[src/rtl/add64_seq_ctrl.sv]
`default_nettype none
// ============================================================================
//  Module      : add64_seq_ctrl
//  Description : Two-pass 2*HW-bit add/subtract sequencer. Drives an external
//                combinational HW-bit adder twice (low half, then high half
//                with the captured carry) and registers the full result,
//                carry-out and signed overflow behind a valid/ready output.
//  Revision    : 1.0  - initial release
// ============================================================================
module add64_seq_ctrl #(
    parameter int HW     = 32,
    parameter bit SUB_EN = 1'b1
) (
    input  logic            clk,
    input  logic            rst_n,
    // operand side
    input  logic            in_valid,
    output logic            in_ready,
    input  logic [2*HW-1:0] in_a,
    input  logic [2*HW-1:0] in_b,
    input  logic            in_cin,
    input  logic            op_sub,
    // external half-width adder
    output logic [HW-1:0]   adder_a,
    output logic [HW-1:0]   adder_b,
    output logic            adder_cin,
    input  logic [HW-1:0]   adder_sum,
    input  logic            adder_cout,
    // result side
    output logic            out_valid,
    input  logic            out_ready,
    output logic [2*HW-1:0] out_sum,
    output logic            out_cout,
    output logic            out_ovf
);

    localparam int W = 2 * HW;

    typedef enum logic [1:0] {
        S_IDLE = 2'd0,
        S_LO   = 2'd1,
        S_HI   = 2'd2,
        S_DONE = 2'd3
    } state_t;

    state_t          r_state;
    state_t          w_state_nxt;

    logic [W-1:0]    r_a;        // operand A
    logic [W-1:0]    r_b;        // B' (already inverted for subtract)
    logic            r_c0;       // carry into the low half
    logic [HW-1:0]   r_sum_lo;   // low half of the result
    logic            r_c_mid;    // carry from low half into high half
    logic [W-1:0]    r_out_sum;
    logic            r_out_cout;
    logic            r_out_ovf;

    logic            w_sub;
    logic            w_accept;

    // Subtract is only honoured when the build enables it
    assign w_sub    = SUB_EN ? op_sub : 1'b0;
    assign w_accept = in_valid & in_ready;

    assign out_valid = (r_state == S_DONE);
    assign out_sum   = r_out_sum;
    assign out_cout  = r_out_cout;
    assign out_ovf   = r_out_ovf;

    // State register
    always_ff @(posedge clk or negedge rst_n) begin
        if (!rst_n) begin
            r_state <= S_IDLE;
        end else begin
            r_state <= w_state_nxt;
        end
    end

    // Next-state decode and per-state adder steering
    always_comb begin
        w_state_nxt = r_state;
        in_ready    = 1'b0;
        adder_a     = '0;
        adder_b     = '0;
        adder_cin   = 1'b0;
        case (r_state)
            S_IDLE: begin
                in_ready = 1'b1;
                if (in_valid) begin
                    w_state_nxt = S_LO;
                end
            end
            S_LO: begin
                adder_a     = r_a[HW-1:0];
                adder_b     = r_b[HW-1:0];
                adder_cin   = r_c0;
                w_state_nxt = S_HI;
            end
            S_HI: begin
                adder_a     = r_a[W-1:HW];
                adder_b     = r_b[W-1:HW];
                adder_cin   = r_c_mid;
                w_state_nxt = S_DONE;
            end
            S_DONE: begin
                // A result transfer frees the slot for a new op on the same edge
                in_ready = out_ready;
                if (out_ready) begin
                    w_state_nxt = in_valid ? S_LO : S_IDLE;
                end
            end
            default: begin
                w_state_nxt = S_IDLE;
            end
        endcase
    end

    // Operand capture on accept; subtract folds into B' and a forced carry-in
    always_ff @(posedge clk or negedge rst_n) begin
        if (!rst_n) begin
            r_a  <= '0;
            r_b  <= '0;
            r_c0 <= 1'b0;
        end else if (w_accept) begin
            r_a  <= in_a;
            r_b  <= w_sub ? ~in_b : in_b;
            r_c0 <= w_sub ? 1'b1 : in_cin;
        end
    end

    // Low-half result and inter-half carry
    always_ff @(posedge clk or negedge rst_n) begin
        if (!rst_n) begin
            r_sum_lo <= '0;
            r_c_mid  <= 1'b0;
        end else if (r_state == S_LO) begin
            r_sum_lo <= adder_sum;
            r_c_mid  <= adder_cout;
        end
    end

    // Final result capture; held unchanged until the next high-half pass
    always_ff @(posedge clk or negedge rst_n) begin
        if (!rst_n) begin
            r_out_sum  <= '0;
            r_out_cout <= 1'b0;
            r_out_ovf  <= 1'b0;
        end else if (r_state == S_HI) begin
            r_out_sum  <= {adder_sum, r_sum_lo};
            r_out_cout <= adder_cout;
            r_out_ovf  <= (r_a[W-1] ~^ r_b[W-1]) & (adder_sum[HW-1] ^ r_a[W-1]);
        end
    end

endmodule
`default_nettype wire

[config.mk]
export PLATFORM = asap7
export DESIGN_NAME = add64_seq_ctrl
export DESIGN_NICKNAME = d
export VERILOG_FILES = /design/src/rtl/add64_seq_ctrl.sv
export SDC_FILE = /design/constraint.sdc
export NUM_CORES = 1
export LEC_CHECK = 0
export ABC_AREA = 1
export BUFFER_PORTS_ARGS = -buffer_cell BUFx2_ASAP7_75t_R
export CELL_PAD_IN_SITES_DETAIL_PLACEMENT = 0
export CELL_PAD_IN_SITES_GLOBAL_PLACEMENT = 1
export CORE_ASPECT_RATIO = 0.75
export CORE_MARGIN = 0.75
export CORE_UTILIZATION = 51
export CORNER = BC
export CTS_BUF_LIST = BUFx4_ASAP7_75t_R BUFx8_ASAP7_75t_R
export DETAILED_ROUTE_END_ITERATION = 10
export PLACE_DENSITY = 0.95
export RECOVER_POWER = 25
export REMOVE_ABC_BUFFERS = 1
export SLEW_MARGIN = 20
export SYNTH_ARGS = -nofsm -noshare
export SYNTH_HDL_FRONTEND = slang
export SYNTH_SLANG_ARGS = --single-unit
[constraint.sdc]
# times in ps, capacitances in fF
create_clock -name clk -period 310 [get_ports clk]
set_input_delay 31 -clock clk [delete_from_list [all_inputs] [get_ports clk]]
set_output_delay 31 -clock clk [all_outputs]
set_load 5 [all_outputs]
==> flow_summary.toml, run 1 <==
[floorplan]
row_count = 64
ios = 300
die_y_um = 19.02
dieArea_sq_um = 472.6
initial_core_util = 0.5175
core_sq_um = 403.1
die_x_um = 24.85

[clock_network]
cts_buffer_depth = 3
cts-root-buf = "BUFx8"
cts-htree-levels = 1
numClockSinks = 230
cts_buffers = 26
clk_latency_ps = 64
clkTransAtPathRegs_ps = 13
cts_resized = 0
cts_tree = "built"

[job]
drv_cap = 0

[synthesis]
ys.flop_type = "DFFASRHQNx1"
synthCells = 1259
synth.avg_cell_area_sq_um = 0.1657
synth-seq-area-share = 0.4179
syn_area_sq_um = 208.6
synthArstFlopShare = 1.000
ys_types = 22
ys_ff_latch = 230
yosys_warnings = 1

[finish]
drive_gt1_frac = 0.4249
diodes = 0
area_delta_synth_final_pct = 25.20
final_nets = 2152

[power]
p_leak_nw = 131.5
peakVddDrop_uv = 8913
seqPwrFrac = 0.283
power_mw = 7.537
p_int_mw = 4.035
power_density_mw_per_mm2 = 28860
combPwrFrac = 0.585
p_sw_frac = 0.4647
power.share.clock = 0.132
p_switching_mw = 3.502

[setup_path]
critPathMaxFanout = 64
cp-start-kind = "register"
end_kind = "output port"
slowest_delay_ps = 56
path_cells = "INVx4 -> NOR2x2 -> BUFx6f -> AO22x1 -> BUFx2"
required_ps = 279
crit_arrival_ps = 273
path_class = "reg2out"
crit_slowest_cell = "DFFASRHQNx1"

[drt]
avgRoutedWirePerCell_um = 2.032
wl_m4_um = 610
wl_m2_um = 1497
drc = 0
drtAntennaViolNets = 0
wl_m3_um = 2083
drt_pass1_iterations = 4
num_vias = 13980
wl_um = 4335
vias_per_cell = 6.554
first_iter_violations = 239

[place]
port-buffer-count = 299
place_ws_ps = 79.32
hpwl_um = 3055
place.gp.congestion = 0.5499

[timing]
fin_ws_ps = 5.894
fin_skew_ps = 4.921
post-route-period-util = 0.9810
final_hold_viol_count = 0
finalSetupViolations = 0
clock.fmax_mhz = 3288
tightest_slew_ps = 302.4
min_period_ps = 304.1
finalMaxSlewViolations = 0
slew_headroom = 0.05490

[global_routing]
grt_pass1_vias = 13560
grt_max_degree = 65
grt.overflow.total = 0
grt_pass1_wl_um = 6954
grtUsageTotal = 0.1122

[run_status]
status = "complete, no violations"

[worst_hold_path]
hold_class = "in2reg"
cells by family (layout without fill, tap and decap cells):
| logic type | count (synthesis) | count (layout) | share of synthesized area |
|---|---|---|---|
| AO/OA/AOI/OAI | 300 | 300 | 0.1584 |
| XOR/XNOR | 64 | 64 | 0.04920 |
| buffers and inverters | 301 | 818 | 0.1010 |
| flip-flops | 230 | 230 | 0.4179 |
| other | 1 | 230 | 0.0002097 |
| AND/OR/NAND/NOR | 363 | 363 | 0.2733 |
cells in the final DEF (no fill, tap or decap):
master / instances
AO21x1: 99
AO22x1: 65
AOI21x1: 3
BUFx2: 516
BUFx3: 30
BUFx4: 8
BUFx6f: 22
BUFx8: 37
DFFASRHQNx1: 230
INVx1: 199
INVx2: 2
INVx3: 1
INVx4: 3
NAND2x1: 48
NAND2x2: 83
NAND3x1: 46
NAND3x2: 83
NOR2x1: 100
NOR2x2: 2
OAI21x1: 133
OR2x2: 1
TIEHIx1: 230
XOR2x2: 64
synthesized netlist by cell type, types with 2 or more instances:
| master | instances | area share |
|---|---|---|
| AOI21x1 | 3 | 0.0017 |
| NAND2x2 | 83 | 0.058 |
| AO21x1 | 99 | 0.042 |
| NOR2x2 | 2 | 0.0014 |
| XOR2x2 | 64 | 0.049 |
| INVx4 | 2 | 0.00084 |
| NOR2x1 | 100 | 0.042 |
| INVx1 | 199 | 0.042 |
| NAND3x1 | 46 | 0.035 |
| AO22x1 | 65 | 0.041 |
| BUFx12f | 21 | 0.026 |
| BUFx3 | 25 | 0.010 |
| DFFASRHQNx1 | 230 | 0.42 |
| NAND2x1 | 48 | 0.020 |
| BUFx6f | 7 | 0.0049 |
| OAI21x1 | 133 | 0.074 |
| BUFx2 | 45 | 0.016 |
| NAND3x2 | 83 | 0.12 |
routing by layer:
layer | vias up | part of all wire | track usage
M1 | 5136 | - | -
M2 | 7594 | 0.35 | 0.2675
M3 | 1050 | 0.48 | 0.2213
M4 | 200 | 0.14 | 0.04077
M5 | 0 | 0.033 | 0.02136
M6 | 0 | 0 | 0
M7 | - | 0 | 0
flip-flops by register name (all words and copies together) (netlist names):
register  count
r_b          64
r_c_mid       1
r_state       2
out_cout      1
r_c0          1
r_sum_lo     32
out_sum      64
out_ovf       1
r_a          64
power groups by stage:
stage          Sequential, mW  Clock [mW]  Combinational, mW
6_report                 2.13       0.997               4.41
2_1_floorplan            2.15           0               3.57
3_3_place_gp             2.16           0               4.26
4_1_cts                  2.15        1.01               4.37
3_5_place_dp             2.17           0               4.30
5_1_grt                  2.16        1.04               4.58
worst paths after layout:
check                         endpoint  slack, ps  startpoint  depth (start not counted)
min in group asynchronous      r_a[39]         26       rst_n                          3
hold reg to reg                r_a[29]         45     r_a[29]                          3
setup reg to reg               r_a[59]         87  r_state[0]                          5
setup / recovery           adder_a[10]          6  r_state[0]                          5
max in group asynchronous       r_a[6]        158       rst_n                          4
hold / removal                 r_b[35]          3    in_b[35]                          4
critical path: cells and delay by family, from the launching register on:
family | cells | cell delay (ps)
compound gates | 1 | 38
simple gates | 1 | 14
buf+inv | 3 | 55
flops | 1 | 56
metrics by stage:
stage,TNS [ps],cells,util,hold WS (ps),instance area (sq um)
after CTS,0,2127,0.6471,0.03964,260.9
after floorplan,-78766,1389,-,14.10,206.5
after detailed placement,0,1868,0.5904,45.08,238.0
final,0,2133,0.6480,3.476,261.2
after global routing,-0.3757,2133,0.6480,0.04669,261.2
after global placement,0,1868,0.5904,44.52,238.0
final cells by class:
cell class,count,area [sq um]
fillers,1809,141.9
well taps,128,3.732
inverters,202,8.952
multi-input cells,727,100.3
flip-flops and latches,230,87.19
tie cells,230,10.06
clock buffers,45,7.290
clock inverters,3,0.2041
repair buffers,568,43.45
what timing repair did:
action / 4_1_cts / 5_1_grt
setup endpoints to repair: 0 / 42
setup buffers: 0 / 4
hold buffers: 211 / 2
endpoints found under the hold margin: 172 / 2
Power figures use the tool's default switching activity.
==> run 2, diff against run 1 <==
CAP_MARGIN = 10   (was unset)
CORE_MARGIN = 1   (was 0.75)
==> flow_summary.toml, run 2 (synthesis gave the netlist of run 1 again) <==
[run_status]
status = "complete, no violations"

[floorplan]
initial_core_util = 0.5175
core_sq_um = 403.1
ios = 300
die_y_um = 19.52
row_count = 64
die_x_um = 25.35
dieArea_sq_um = 494.8

[setup_path]
crit_arrival_ps = 261
timing.critical_path.buf_inv = 4
end_kind = "output port"
cp-start-kind = "register"
slowest_delay_ps = 43
reg2reg_depth = 7
critPathMaxFanout = 29
required_ps = 279
crit_slowest_cell = "DFFASRHQNx1"
regToRegEndpoint = "r_a[43]"
cpMostUsedCell = "BUFx6f"
rr_startpoint = "r_state[1]"
reg2reg_setup_slack_ps = 22
crit_family = "buffers and inverters"
path_cells = "BUFx6f -> INVx4 -> NOR2x2 -> BUFx6f -> AO22x1 -> BUFx2"
path_class = "reg2out"

[drt]
drt_pass1_iterations = 4
drtAntennaViolNets = 0
first_iter_violations = 291
vias_per_cell = 6.525
avgRoutedWirePerCell_um = 2.013
num_vias = 14020
wl_um = 4325
drc = 0

[clock_network]
clk_latency_ps = 63
clkTransAtPathRegs_ps = 13
numClockSinks = 230
cts-root-buf = "BUFx8"
cts_resized = 0
cts_tree = "built"
cts_buffer_depth = 3
cts-htree-levels = 1
cts_buffers = 26

[finish]
fin_util = 0.6522
drive_gt1_frac = 0.4290
multi_input_area_sq_um = 100.4
final_nets = 2168
area_delta_synth_final_pct = 26.01
fillers = 1745
final_common_cell = "BUFx2"
final_cell_mix = "BUFx2 (535), DFFASRHQNx1 (230), TIEHIx1 (230)"
fin_cells = 2149
diodes = 0
seq_area_sq_um = 87.19

[global_routing]
grt.overflow.total = 0
grtUsageTotal = 0.1059
grt.m4_usage = 0.03071
grt_pass1_wl_um = 6853
grt_use_m3 = 0.2036
grt_pass1_vias = 13250
use_m2 = 0.2564
gr-max-usage-layer = "M2"
grt_max_degree = 55

[worst_hold_path]
hold_start = "in_b[36]"
hold_class = "in2reg"
min_to = "r_b[36]"
hold_depth = 4

[timing]
final_hold_viol_count = 0
clock.fmax_mhz = 3430
grt_setup_unrepaired = "false"
min_period_ps = 291.6
post-route-period-util = 0.9405
fin_skew_ps = 3.818
tightest_slew_ps = 251.2
finalMaxSlewViolations = 0
slew_headroom = 0.2151
finalSetupViolations = 0

[place]
port-buffer-count = 299
hpwl_um = 3014
place.gp.congestion = 0.5681
dp.cells = 1863

[power]
power_density_mw_per_mm2 = 28720
p_leak_nw = 132.8
peakVddDrop_uv = 7926

[job]
drv_cap = 0
[run 2: changes by cell type in the layout (fill, tap and decap cells not counted)]
cell and change:
BUFx2 +19, BUFx24 +2, BUFx3 -6, BUFx4 -5
BUFx8 +1, INVx2 +5, INVx4 -1, NOR2x1 +1
[run 2: layer usage]
layer | share of wire | wire length [um] | vias to the layer above
M1 | - | - | 5165
M2 | 0.34 | 1480 | 7634
M3 | 0.47 | 2039 | 997
M4 | 0.13 | 572 | 227
M5 | 0.053 | 231 | 0
M6 | 0 | 0 | 0
M7 | 0 | 0 | -
[run 2: area by class of cell]
type                            count  area share
Sequential cell                   230      0.3317
Tie cell                          230     0.03827
Multi-Input combinational cell    728      0.3820
Timing Repair Buffer              583      0.1719
Inverter                          202     0.03405
Clock inverter                      7    0.001553
Clock buffer                       41     0.02645
Tap cell                          128     0.01420
[run 2: how the worst max path moves through the flow]
stage / start / to / slack [ps] / depth (start not counted)
after CTS: r_state[0] / adder_a[9] / 2 / 4
after detailed placement: r_state[0] / r_sum_lo[18] / 64 / 5
after global placement: r_state[0] / r_sum_lo[17] / 66 / 5
final: r_state[0] / adder_a[9] / 18 / 6
after global routing: r_state[0] / adder_b[1] / 7 / 6
after floorplan: r_state[1] / r_a[16] / -593 / 3
[run 2: worst register-to-register path, delay by kind of cell (launching register included)]
family | cells | stage delay (ps)
buffers and inverters | 4 | 80
AND/OR/NAND/NOR | 2 | 135
AO/OA/AOI/OAI | 1 | 23
flip-flops | 1 | 43
[run 2: where the power goes]
group / switching (mW) / total [mW] / internal, mW / leakage, nW
logic: 2.85 / 4.44 / 1.59 / 100
registers: 0.247 / 2.13 / 1.88 / 26.2
clock network: 0.405 / 0.984 / 0.579 / 6.24
[run 2: metrics by stage]
stage	area (sq um)	power, mW	TNS, ps	setup WS (ps)	hold WS, ps
3_5_place_dp	237.7	6.454	0	63.92	45.03
3_3_place_gp	237.7	6.406	0	66.32	44.22
2_1_floorplan	206.5	5.717	-78766	-592.5	14.10
5_1_grt	262.9	7.798	0	7.369	0.02000
6_report	262.9	7.551	0	18.44	3.357
4_1_cts	261.6	7.498	0	1.576	0.002130
[run 2: repair_timing]
item | CTS | global route
hold buffers | 226 | 5
hold endpoints to repair | 208 | 5
setup buffers | 0 | 5
endpoints found under the setup margin | 0 | 59
